`src/rtl/execute_mdu_if.sv`:
```
// EX-stage bus between the pipeline and execute_mdu: forwarding inputs,
// multiply/divide request controls, forwarded operands and HI/LO status.
interface execute_mdu_if;
  logic [31:0] rd1E;
  logic [31:0] rd2E;
  logic [31:0] aluoutM;
  logic [31:0] resultW;
  logic [1:0]  forwardaE;
  logic [1:0]  forwardbE;
  logic        mdstartE;
  logic [1:0]  mdopE;
  logic        flushE;
  logic [31:0] srcaE;
  logic [31:0] srcbE;
  logic [31:0] hi;
  logic [31:0] lo;
  logic        mdbusy;
  logic        mddone;

  modport master (
    output rd1E, rd2E, aluoutM, resultW, forwardaE, forwardbE,
           mdstartE, mdopE, flushE,
    input  srcaE, srcbE, hi, lo, mdbusy, mddone
  );

  modport slave (
    input  rd1E, rd2E, aluoutM, resultW, forwardaE, forwardbE,
           mdstartE, mdopE, flushE,
    output srcaE, srcbE, hi, lo, mdbusy, mddone
  );
endinterface

```
`src/rtl/execute_mdu.sv`:
```
// EX-stage operand forwarding plus a 32-cycle radix-2 multiply/divide unit writing HI/LO.
// Define MDU_DIVIDE_EN to compile in DIV/DIVU; without it divide requests are refused.
module execute_mdu (
  input logic          clk,
  input logic          reset,
  execute_mdu_if.slave bus
);
  typedef enum logic {IDLE = 1'b0, RUN = 1'b1} mduState;

  mduState     stateReg, stateNext;
  logic [4:0]  countReg;
  logic        signAReg, signBReg;
  logic [31:0] magBReg;
  logic [63:0] workReg, workNext;
  logic [31:0] hiReg, loReg, resHi, resLo;
  logic        doneReg;
  logic        accept, lastIter;
  logic        signedIn, signAIn, signBIn;
  logic [31:0] magAIn, magBIn;
  logic [32:0] sum33;
  logic [63:0] multNext, product;
`ifdef MDU_DIVIDE_EN
  logic        isDivReg;
  logic [31:0] dividendReg;
  logic [32:0] rem33;
  logic [31:0] diff32;
  logic        remGeq;
  logic [63:0] divNext;
  logic [31:0] quot, rem;
`endif

  always_comb begin
    case (bus.forwardaE)
      2'b01:   bus.srcaE = bus.resultW;
      2'b10:   bus.srcaE = bus.aluoutM;
      default: bus.srcaE = bus.rd1E;
    endcase
  end

  always_comb begin
    case (bus.forwardbE)
      2'b01:   bus.srcbE = bus.resultW;
      2'b10:   bus.srcbE = bus.aluoutM;
      default: bus.srcbE = bus.rd2E;
    endcase
  end

`ifdef MDU_DIVIDE_EN
  assign accept = (stateReg == IDLE) && bus.mdstartE && !bus.flushE;
`else
  assign accept = (stateReg == IDLE) && bus.mdstartE && !bus.flushE && !bus.mdopE[1];
`endif
  assign lastIter = (stateReg == RUN) && (countReg == 5'd31);

  // Both algorithms run on magnitudes; signs are reapplied when the result is loaded.
  assign signedIn = ~bus.mdopE[0];
  assign signAIn  = signedIn & bus.srcaE[31];
  assign signBIn  = signedIn & bus.srcbE[31];
  assign magAIn   = signAIn ? -bus.srcaE : bus.srcaE;
  assign magBIn   = signBIn ? -bus.srcbE : bus.srcbE;

  // Shift-add: upper half accumulates, multiplier bits retire from the bottom.
  assign sum33    = {1'b0, workReg[63:32]} + {1'b0, (workReg[0] ? magBReg : 32'd0)};
  assign multNext = {sum33, workReg[31:1]};
  assign product  = (signAReg ^ signBReg) ? -multNext : multNext;

  always_comb begin
    workNext = multNext;
    resHi    = product[63:32];
    resLo    = product[31:0];
`ifdef MDU_DIVIDE_EN
    // Restoring divide: partial remainder in the upper half, quotient bits shift in below.
    rem33   = {workReg[63:32], workReg[31]};
    remGeq  = rem33 >= {1'b0, magBReg};
    diff32  = rem33[31:0] - magBReg;
    divNext = {(remGeq ? diff32 : rem33[31:0]), workReg[30:0], remGeq};
    quot    = (signAReg ^ signBReg) ? -divNext[31:0] : divNext[31:0];
    rem     = signAReg ? -divNext[63:32] : divNext[63:32];
    if (isDivReg) begin
      workNext = divNext;
      if (magBReg == 32'd0) begin
        resHi = dividendReg;
        resLo = 32'hFFFF_FFFF;
      end else begin
        resHi = rem;
        resLo = quot;
      end
    end
`endif
  end

  always_ff @(posedge clk or posedge reset) begin
    if (reset) stateReg <= IDLE;
    else       stateReg <= stateNext;
  end

  always_comb begin
    stateNext = stateReg;
    case (stateReg)
      IDLE:    if (accept) stateNext = RUN;
      RUN:     if (countReg == 5'd31) stateNext = IDLE;
      default: stateNext = IDLE;
    endcase
  end

  always_comb begin
    bus.mdbusy = (stateReg == RUN);
    bus.mddone = doneReg;
    bus.hi     = hiReg;
    bus.lo     = loReg;
  end

  always_ff @(posedge clk or posedge reset) begin
    if (reset) begin
      countReg    <= 5'd0;
      signAReg    <= 1'b0;
      signBReg    <= 1'b0;
      magBReg     <= 32'd0;
      workReg     <= 64'd0;
      hiReg       <= 32'd0;
      loReg       <= 32'd0;
      doneReg     <= 1'b0;
`ifdef MDU_DIVIDE_EN
      isDivReg    <= 1'b0;
      dividendReg <= 32'd0;
`endif
    end else begin
      doneReg <= lastIter;
      if (accept) begin
        countReg    <= 5'd0;
        signAReg    <= signAIn;
        signBReg    <= signBIn;
        magBReg     <= magBIn;
        workReg     <= {32'd0, magAIn};
`ifdef MDU_DIVIDE_EN
        isDivReg    <= bus.mdopE[1];
        dividendReg <= bus.srcaE;
`endif
      end else if (stateReg == RUN) begin
        countReg <= countReg + 5'd1;
        workReg  <= workNext;
        if (lastIter) begin
          hiReg <= resHi;
          loReg <= resLo;
        end
      end
    end
  end
endmodule

```
`src/flat_wrapper.sv`:
```
// flat-port wrapper written by rule: the top's interface ports become plain ports
module execute_mdu_flat 
  (clk, reset, bus_rd1E, bus_rd2E, bus_aluoutM, bus_resultW, bus_forwardaE, bus_forwardbE, bus_mdstartE, bus_mdopE, bus_flushE, bus_srcaE, bus_srcbE, bus_hi, bus_lo, bus_mdbusy, bus_mddone);
  execute_mdu_if bus_i ();
  input logic clk;
  input logic reset;
  input wire logic [$bits(bus_i.rd1E)-1:0] bus_rd1E;
  input wire logic [$bits(bus_i.rd2E)-1:0] bus_rd2E;
  input wire logic [$bits(bus_i.aluoutM)-1:0] bus_aluoutM;
  input wire logic [$bits(bus_i.resultW)-1:0] bus_resultW;
  input wire logic [$bits(bus_i.forwardaE)-1:0] bus_forwardaE;
  input wire logic [$bits(bus_i.forwardbE)-1:0] bus_forwardbE;
  input wire logic [$bits(bus_i.mdstartE)-1:0] bus_mdstartE;
  input wire logic [$bits(bus_i.mdopE)-1:0] bus_mdopE;
  input wire logic [$bits(bus_i.flushE)-1:0] bus_flushE;
  output wire logic [$bits(bus_i.srcaE)-1:0] bus_srcaE;
  output wire logic [$bits(bus_i.srcbE)-1:0] bus_srcbE;
  output wire logic [$bits(bus_i.hi)-1:0] bus_hi;
  output wire logic [$bits(bus_i.lo)-1:0] bus_lo;
  output wire logic [$bits(bus_i.mdbusy)-1:0] bus_mdbusy;
  output wire logic [$bits(bus_i.mddone)-1:0] bus_mddone;
  assign bus_i.rd1E = bus_rd1E;
  assign bus_i.rd2E = bus_rd2E;
  assign bus_i.aluoutM = bus_aluoutM;
  assign bus_i.resultW = bus_resultW;
  assign bus_i.forwardaE = bus_forwardaE;
  assign bus_i.forwardbE = bus_forwardbE;
  assign bus_i.mdstartE = bus_mdstartE;
  assign bus_i.mdopE = bus_mdopE;
  assign bus_i.flushE = bus_flushE;
  assign bus_srcaE = bus_i.srcaE;
  assign bus_srcbE = bus_i.srcbE;
  assign bus_hi = bus_i.hi;
  assign bus_lo = bus_i.lo;
  assign bus_mdbusy = bus_i.mdbusy;
  assign bus_mddone = bus_i.mddone;
  execute_mdu u_core (.clk(clk), .reset(reset), .bus(bus_i));
endmodule
```
`config.mk`:
```
export PLATFORM = asap7
export DESIGN_NAME = execute_mdu_flat
export DESIGN_NICKNAME = d
export VERILOG_FILES = /design/src/rtl/execute_mdu_if.sv /design/src/rtl/execute_mdu.sv /design/src/flat_wrapper.sv
export SDC_FILE = /design/constraint.sdc
export NUM_CORES = 1
export LEC_CHECK = 0
export BUFFER_PORTS_ARGS = -buffer_cell BUFx2_ASAP7_75t_R
export CAP_MARGIN = 40
export CORE_UTILIZATION = 45
export CORNER = BC
export DETAILED_ROUTE_END_ITERATION = 10
export GPL_TIMING_DRIVEN = 0
export MAX_ROUTING_LAYER = M5
export PLACE_DENSITY = 0.75
export SYNTH_ARGS = -nofsm -noshare
export SYNTH_HDL_FRONTEND = slang
export SYNTH_SLANG_ARGS = --single-unit
export TNS_END_PERCENT = 20
```
`constraint.sdc`:
```
# times in ps, capacitances in fF
create_clock -name clk -period 1385 [get_ports clk]
set_clock_uncertainty 5 [all_clocks]
set_input_delay 138.5 -clock clk [delete_from_list [all_inputs] [get_ports clk]]
set_output_delay 138.5 -clock clk [all_outputs]
set_load 2 [all_outputs]
```
==> results.json, run 1 <==
{
  "synth_ff_type": "DFFASRHQNx1",
  "crit_chain": "BUFx12f, BUFx12f, BUFx3, BUFx2, BUFx2, NOR2x1, FAx1, NOR2x1, MAJx2, AO21x1, AOI211x1, OR4x1, OA211x2, XNOR2x1, OR3x1, OR5x1, OAI21x1, XNOR2x2, OA21x2",
  "areaGrowthSynthToFinish_pct": 15.4,
  "clockBufferDepth": 2,
  "synth.top_cell.area_share_pct": 24.4,
  "grt_max_degree": 58,
  "worstSetupPathType": "flip-flop to flip-flop",
  "crit_path_max_fanout": 10,
  "multi_input_area_sq_um": 174,
  "yosys.area_share.simple_pct": 25.1,
  "clk_latency_ps": 65,
  "clock-sinks": 169,
  "design.core.area_sq_um": 580,
  "synth_most_common_cell": "AO21x1",
  "gp_congestion": 0.699,
  "grt_pass1_wl_microns": 10800,
  "finalSetupTns_ps": 0,
  "cts_buffers": 17,
  "rsz0062_at_grt": "no",
  "peakVddDrop_v": 0.00310,
  "die_area_sq_um": 685,
  "route.vias.total": 22100,
  "critPathBufInv": 5,
  "yosys-top-cells-area": "DFFASRHQNx1 24%, AO21x1 9.7%, XNOR2x2 8.3%",
  "cts_setup_buffers": 0,
  "outcome": "finished clean",
  "synth_compound_area_share_pct": 28.5,
  "cp_num_cells": 19,
  "seqCellArea_sq_um": 64.1,
  "num_antenna_cells": 0,
  "synthAdderAreaFrac_pct": 0.726,
  "yosys_warnings": 1,
  "clk_pin_slew_ps": 10,
  "routedWlPerCell_microns": 2.55,
  "yosysSeqAreaShare_pct": 24.4,
  "drc": 0,
  "viasPerCell": 7.79,
  "root_buffer": "BUFx8",
  "worst_pin_slew_ps": 136,
  "synth_comb_area_leader": "compound AO/OA/AOI/OAI gates",
  "dp_slack_ps": 810,
  "nets": 2781,
  "netlist_instances": 2187,
  "drt_pass1_iterations": 4,
  "max_stage_delay_ps": 68,
  "endpoint_kind": "flip-flop",
  "max_freq_mhz": 1710,
  "finalSetupViolations": 0,
  "leakage_nw": 177,
  "maxSlewViolCount": 0,
  "dp_hpwl_microns": 6080,
  "io_buffers": 265,
  "holdPathStages": 1,
  "hp-class": "flip-flop to flip-flop",
  "h-tree-depth": 4,
  "critPathRequiredTime_ps": 1427,
  "power_density_nw_per_um2": 8090,
  "start_util_pct": 45.3,
  "crit_family": "simple AND/OR/NAND/NOR gates",
  "die_height_microns": 26.2,
  "synth_area_per_cell_sq_um": 0.120,
  "cts_hold_buf": 0,
  "synth_seq_cells": 169,
  "fin_crit_sh_pct": 42.1,
  "die_w_microns": 26.2,
  "worst_path_max_delay_cell": "DFFASRHQNx1",
  "grt_pass1_vias": 19700,
  "num_rows": 89,
  "synth_xor_area_share_pct": 12.0,
  "layout_setup_ws_ps": 802,
  "synth_area_sq_um": 263,
  "drt_iter0_markers": 515,
  "arrival_ps": 625,
  "num-fill-cells": 2942,
  "startpoint_type": "flip-flop",
  "grtUsageTotal_pct": 16.4,
  "io_pins": 268,
  "post_cts_resized": 0,
  "drtAntennaViolNets": 0,
  "slew_headroom_pct": 57.6,
  "tritoncts": "built",
  "synthArstFlopShare_pct": 100,
  "cap_violations": 0,
  "yosysTopAreaCell": "DFFASRHQNx1",
  "period_needed_ps": 583,
  "ys_top_cells_by_count": "292 x AO21x1, 259 x INVx1, 205 x NAND2x1, 169 x DFFASRHQNx1, 136 x XNOR2x2",
  "synth.distinct_cells": 49,
  "finalHoldViolations": 0,
  "grt.overflow.total": 0,
  "rr_worst_depth": 19,
  "drive_gt1_share_pct": 39.7,
  "wl_microns": 7210
}
-- cells by family after synthesis --
family          Yosys count
flops                   169
other cells               1
fa+ha+maj                14
buf+inv                 420
compound gates          675
xor+xnor                197
simple gates            711
-- worst paths after layout --
kind	from	to	slack, ps
max	u_core.workReg[0]	u_core.bus.hi[27]	802
min	u_core.bus.hi[20]	u_core.bus.hi[20]	40
max reg2reg	u_core.workReg[0]	u_core.bus.hi[27]	802
min reg2reg	u_core.bus.hi[20]	u_core.bus.hi[20]	40
max in group asynchronous	reset	u_core.bus.hi[4]	1183
min in group asynchronous	reset	u_core.bus.lo[19]	82
-- area by class of cell --
type,instances,share of cell area (%)
Timing Repair Buffer,268,6.68
Sequential cell,169,21.1
Tap cell,178,1.71
Clock buffer,19,1.88
Inverter,260,3.76
Tie cell,169,2.44
Buffer,160,4.31
Clock inverter,13,0.634
Multi-Input combinational cell,1597,57.5
-- cell usage in the layout (no fill, tap or decap), drive strengths merged, types with 5 or more instances in the layout --
cell type | synthesis | final
AOI211 | 7 | 7
AND4 | 31 | 31
OAI22 | 35 | 35
NOR2 | 137 | 137
AND2 | 104 | 104
NAND2 | 206 | 206
XOR2 | 55 | 55
NAND3 | 20 | 20
AND3 | 96 | 96
BUF | 160 | 447
AO22 | 6 | 6
NOR3 | 6 | 6
AO31 | 20 | 20
OAI21 | 32 | 32
AND5 | 9 | 9
DFFASRHQN | 169 | 169
OR2 | 31 | 31
INV | 260 | 270
OR5 | 13 | 13
OR3 | 43 | 43
AOI21 | 32 | 32
AO21 | 292 | 292
OA31 | 11 | 11
OA211 | 112 | 112
TIEHI | 1 | 169
AO221 | 5 | 5
AO32 | 22 | 22
OR4 | 15 | 15
MAJ | 13 | 13
OA21 | 90 | 90
XNOR2 | 142 | 142
-- metrics by stage --
stage	power, W	utilization (%)	hold WS, ps	cell area [sq um]	cells
finish	0.00246	52.3	40.2	303	2833
global route	0.00253	52.3	42.6	303	2833
CTS	0.00244	52.3	40.2	303	2833
detailed placement	0.00223	51.0	39.6	296	2801
global placement	0.00221	50.8	40.3	295	2798
floorplan	0.00197	-	36.9	270	2355
-- state kept, by name, indices dropped and copies added, names as in the netlist --
name,flops
u_core.signAReg,1
u_core.signBReg,1
u_core.magBReg,32
u_core.bus.mdbusy,1
u_core.workReg,64
u_core.bus.hi,32
u_core.bus.lo,32
u_core.countReg,5
u_core.bus.mddone,1
-- report_power, final --
part           internal [W]  switching (W)
registers          0.000319      0.0000792
clock network      0.000126      0.0000887
logic              0.000914       0.000929
total               0.00136        0.00110
-- per-layer routing --
layer,up-vias,routed length [microns],global-route usage (%)
M6,0,0,-
M5,0,167,2.46
M3,1731,3410,25.0
M2,12000,2670,30.5
M4,193,965,3.59
M7,-,0,-
M1,8163,-,-
No activity file was read; power rests on OpenSTA's default activity.
==> inputs of run 2 (changes only) <==
- PLACE_DENSITY: 0.75 -> 0.78
- clock period: 1385 -> 520 ps (I/O delays scaled with it)
==> results.json, run 2 (synthesis results as in run 1) <==
{
  "drc": 0,
  "final_cell_mix": "400 x BUFx2, 292 x AO21x1, 258 x INVx1",
  "wl_m4_microns": 954,
  "grtUsageTotal_pct": 16.3,
  "slew_headroom_pct": 55.3,
  "tritoncts": "built",
  "clock-sinks": 169,
  "clk_latency_ps": 63,
  "m4_usage_pct": 3.45,
  "root_buffer": "BUFx8",
  "grtUsagem3_pct": 24.6,
  "design.core.area_sq_um": 580,
  "areaGrowthSynthToFinish_pct": 15.5,
  "num-fill-cells": 3010,
  "endpoint_kind": "flip-flop",
  "critPathRequiredTime_ps": 560,
  "drt_iter0_markers": 482,
  "outcome": "finished clean",
  "grt.overflow.total": 0,
  "io_buffers": 265,
  "final_common_cell": "BUFx2",
  "leakage_nw": 177,
  "use_m2_pct": 30.4,
  "top_register": "u_core.workReg",
  "whs_ps": 15.4,
  "max_stage_delay_ps": 55,
  "cts_buffers": 17,
  "grt_pass1_wl_microns": 10800,
  "largest_reg_flops": 64,
  "start_util_pct": 45.3,
  "multi_input_area_sq_um": 174,
  "routed-wl-m3_microns": 3400,
  "startpoint_type": "flip-flop",
  "timing.rr.start": "u_core.workReg[0]",
  "routedWlPerCell_microns": 2.52,
  "fin_util_pct": 52.4,
  "worstSetupPathType": "flip-flop to flip-flop",
  "seqCellArea_sq_um": 64.1,
  "h-tree-depth": 4,
  "dp_hpwl_microns": 6020,
  "rsz0062_at_grt": "no",
  "layout.cells.non_filler": 2835,
  "arrival_ps": 537,
  "finalSetupViolations": 0,
  "worst_pin_slew_ps": 143,
  "peakVddDrop_v": 0.00803,
  "max_freq_mhz": 2010,
  "power_density_nw_per_um2": 21500,
  "viasPerCell": 7.77,
  "gp_congestion": 0.701,
  "nets": 2784,
  "crit_start": "u_core.workReg[0]",
  "route.vias.total": 22000,
  "drt_pass1_iterations": 4,
  "grt_max_degree": 59,
  "cap_violations": 0,
  "num_rows": 89,
  "num_antenna_cells": 0,
  "busiest_layer": "M2",
  "clockBufferDepth": 2,
  "maxSlewViolCount": 0,
  "grt_pass1_vias": 19800,
  "io_pins": 268,
  "die_area_sq_um": 685,
  "fin_crit_sh_pct": 95.6,
  "placed_cells": 2801,
  "finalHoldViolations": 0,
  "period_needed_ps": 497,
  "drive_gt1_share_pct": 39.7,
  "crit_path_max_fanout": 37,
  "clk_pin_slew_ps": 11,
  "die_w_microns": 26.2,
  "crit_chain": "BUFx12f, BUFx12f, OR3x1, INVx1, FAx1, BUFx3, AOI221x1, AO21x1, AOI211x1, OR4x1, OA211x2, XNOR2x1, OR3x1, OR5x1, OAI21x1, XNOR2x2, OA21x2",
  "worst_path_max_delay_cell": "DFFASRHQNx1",
  "drtAntennaViolNets": 0,
  "die_height_microns": 26.2,
  "wl_microns": 7160,
  "hp-class": "primary input to async pin",
  "wl_m2_microns": 2630
}
## run 2: changes by cell type in the layout (fill, tap and decap cells not counted)
cell	change
BUFx12	-1
BUFx3	+3
BUFx8	-1
CKINVDCx5p33	+1
CKINVDCx6p67	+1
INVx3	+3
INVx4	-1
INVx5	-3
## run 2: per-layer routing
layer,up-vias,share of wire (%)
M6,0,0
M1,8165,-
M3,1774,47
M2,11900,37
M7,-,0
M5,0,2.5
M4,186,13
## run 2: path summary, 6_finish.rpt
path	cells after the start	slack [ps]	endpoint
worst min register to register	1	41	u_core.bus.hi[20]
worst min-delay path	4	15	u_core.bus.lo[24]
max in group asynchronous	6	364	u_core.magBReg[6]
min in group clk	3	31	u_core.magBReg[31]
worst max-delay path	17	23	u_core.bus.hi[27]
worst max register to register	17	23	u_core.bus.hi[27]
## run 2: area by class of cell
cell class / count / share of cell area [%]
buffer: 157 / 4.22
clock buffer: 17 / 1.75
clock inverter: 14 / 0.797
inverter: 260 / 3.76
multi-input combinational: 1597 / 57.4
sequential: 169 / 21.1
tap: 178 / 1.71
tie: 169 / 2.43
timing repair buffer: 274 / 6.84
## run 2: repair_timing
action | CTS | global route
endpoints found under the setup margin | 19 | 3
hold buffers | 2 | 0
endpoints found under the hold margin | 11 | 0
pin swaps | 0 | 2
setup buffers | 1 | 3
gates resized for setup | 0 | 0
## run 2: where the power goes
part / leakage (nW) / switching [W] / internal (W)
combinational: 151 / 0.00248 / 0.00244
sequential: 19.6 / 0.000206 / 0.000850
clock: 6.44 / 0.000234 / 0.000314
## run 2: per-stage QoR
step                TNS [ps]  worst slack (ps)  area (sq um)  power [W]
floorplan                  0              13.1           270    0.00525
global placement        -588             -52.8           295    0.00587
detailed placement      -589             -53.6           296    0.00593
CTS                        0              16.8           304    0.00648
finish                     0              23.0           304    0.00653
global route               0              10.8           304    0.00672
## run 2: critical path, delay by kind of cell, from the launching register on
family | cells | cell delay (ps)
fa+ha+maj | 1 | 26
simple gates | 4 | 132
buf+inv | 4 | 75
compound gates | 6 | 124
flops | 1 | 55
xor+xnor | 2 | 48
==> inputs of run 3 (changes only) <==
- ABC_AREA: not set -> 1
- BUFFER_PORTS_ARGS: -buffer_cell BUFx2_ASAP7_75t_R -> not set
- DONT_BUFFER_PORTS: not set -> 1
- PLACE_DENSITY: 0.78 -> 0.73
- SETUP_SLACK_MARGIN: not set -> 10.0
==> results.json, run 3 <==
{
  "grt_pass1_vias": 16800,
  "die_height_microns": 25.6,
  "synth_most_common_cell": "INVx1",
  "drc": 0,
  "fin_util_pct": 49.7,
  "grt.overflow.total": 0,
  "finalSetupTns_ps": 0,
  "drive_gt1_share_pct": 23.0,
  "endpoint_kind": "flip-flop",
  "top_register": "u_core.workReg",
  "max_freq_mhz": 2190,
  "clock-sinks": 169,
  "gp_congestion": 0.867,
  "final_common_cell": "INVx1",
  "yosys_warnings": 1,
  "critPathBufInv": 4,
  "clk_pin_slew_ps": 10,
  "io_buffers": 0,
  "arrival_ps": 497,
  "yosysTopAreaCell": "DFFASRHQNx1",
  "period_needed_ps": 456,
  "design.core.area_sq_um": 545,
  "whs_ps": 10.6,
  "cap_violations": 0,
  "largest_reg_flops": 64,
  "max_stage_delay_ps": 62,
  "worst_path_max_delay_cell": "DFFASRHQNx1",
  "finalSetupViolations": 0,
  "ys_top_cells_by_count": "290 x INVx1, 286 x NOR2x1, 169 x DFFASRHQNx1, 156 x NAND2x1, 153 x AO21x1",
  "io_pins": 268,
  "drt_pass1_iterations": 4,
  "placed_cells": 2381,
  "num_antenna_cells": 0,
  "cts_buffers": 17,
  "maxSlewViolCount": 0,
  "startpoint_type": "flip-flop",
  "peakVddDrop_v": 0.00771,
  "worst_pin_slew_ps": 97.6,
  "power_density_nw_per_um2": 18300,
  "synth_seq_cells": 169,
  "netlist_instances": 2037,
  "synth_area_per_cell_sq_um": 0.123,
  "viasPerCell": 7.74,
  "root_buffer": "BUFx8",
  "grtUsageTotal_pct": 16.3,
  "drt_iter0_markers": 421,
  "crit_chain": "BUFx12f, BUFx12f, NOR2x2, NAND2x2, INVx1, FAx1, INVx1, NAND3x1, OAI21x1, AOI21x1, XOR2x2, NOR2x2, NAND2x2, NOR2x2, NAND3x2, NAND2x2, NAND2x2, NOR2x2, XOR2x1, AOI21x1",
  "die_area_sq_um": 653,
  "start_util_pct": 45.8,
  "synthArstFlopShare_pct": 100,
  "power_w": 0.00495,
  "route.vias.total": 18700,
  "grt_pass1_wl_microns": 10000,
  "nets": 2370,
  "crit_family": "simple AND/OR/NAND/NOR gates",
  "num_rows": 86,
  "synth_area_sq_um": 250,
  "synth.distinct_cells": 44,
  "h-tree-depth": 4,
  "critPathRequiredTime_ps": 561,
  "layout.cells.non_filler": 2416,
  "clockBufferDepth": 2,
  "worstSetupPathType": "flip-flop to flip-flop",
  "hp-class": "primary input to async pin",
  "final_cell_mix": "289 x INVx1, 286 x NOR2x1, 169 x DFFASRHQNx1, 169 x TIEHIx1, 156 x NAND2x1",
  "drtAntennaViolNets": 0,
  "wl_microns": 6790,
  "synth.top_cell.area_share_pct": 25.6,
  "synth_ff_type": "DFFASRHQNx1",
  "leakage_nw": 151,
  "crit_path_max_fanout": 10,
  "outcome": "finished clean",
  "yosysSeqAreaShare_pct": 25.6,
  "dp_hpwl_microns": 5760,
  "grt_max_degree": 54,
  "fin_crit_sh_pct": 87.8,
  "areaGrowthSynthToFinish_pct": 8.51,
  "finalHoldViolations": 0,
  "rsz0062_at_grt": "no",
  "die_w_microns": 25.6,
  "tritoncts": "built",
  "post_cts_resized": 0,
  "yosys-top-cells-area": "DFFASRHQNx1 26%, NOR2x1 10%, XOR2x2 9.5%",
  "slew_headroom_pct": 69.5,
  "clk_latency_ps": 63,
  "routedWlPerCell_microns": 2.81
}
[run 3: logic make-up (layout without fill, tap and decap cells)]
| group | Yosys count | after routing | share of synthesized area [%] |
|---|---|---|---|
| AND/OR/NAND/NOR | 746 | 746 | 29.9 |
| AO/OA/AOI/OAI | 511 | 511 | 23.2 |
| buffers and inverters | 429 | 468 | 9.47 |
| XOR/XNOR | 180 | 180 | 11.6 |
| flip-flops | 169 | 169 | 25.6 |
| adder cells (fa/ha/maj) | 1 | 1 | 0.0817 |
| other | 1 | 169 | 0.0175 |
[run 3: final timing paths]
| path | start | end | slack (ps) | cells after the start |
|---|---|---|---|---|
| setup / recovery | u_core.workReg[0] | u_core.bus.hi[27] | 64 | 20 |
| hold / removal | reset | u_core.bus.mddone | 11 | 4 |
| setup reg to reg | u_core.workReg[0] | u_core.bus.hi[27] | 64 | 20 |
| hold reg to reg | u_core.bus.hi[21] | u_core.bus.hi[21] | 34 | 1 |
| max in group asynchronous | reset | u_core.magBReg[4] | 376 | 6 |
| min in group clk | bus_mdopE[0] | u_core.magBReg[31] | 12 | 3 |
[run 3: final cells by class]
class                      instances  area (sq um)
fill                            2764           274
multi-input combinational       1438           162
sequential                       169          64.1
inverter                         302          13.4
buffer                           127          10.3
tie                              169          7.39
clock buffer                      21          5.92
tap                              172          5.02
timing repair buffer               7          1.50
clock inverter                    11          1.44
[run 3: worst min-delay path, cell delays in order]
cell and delay (ps):
BUFx2 10, BUFx2 14, INVx3 8, BUFx2 14
[run 3: per-layer routing]
metal | GRT usage (%) | wire length [microns] | share of wire (%)
M2 | 27.7 | 2360 | 35
M6 | - | 0 | 0
M3 | 26.3 | 3410 | 50
M4 | 4.17 | 844 | 12
M5 | 2.43 | 179 | 2.6
M7 | - | 0 | 0
[run 3: stage by stage]
step                instance area (sq um)  setup WS (ps)
floorplan                             257            111
global placement                      262           31.7
detailed placement                    263           71.6
CTS                                   271           68.8
global route                          271           48.6
finish                                271           63.6
[run 3: repair_timing]
item / CTS / global route
setup buffers: 0 / 0
hold buffers: 3 / 0
endpoints found under the hold margin: 73 / 0
[run 3: where the power goes]
part,internal (W),switching [W],leakage (nW)
combinational,0.00146,0.00189,126
clock,0.000339,0.000232,6.69
sequential,0.000781,0.000250,18.6
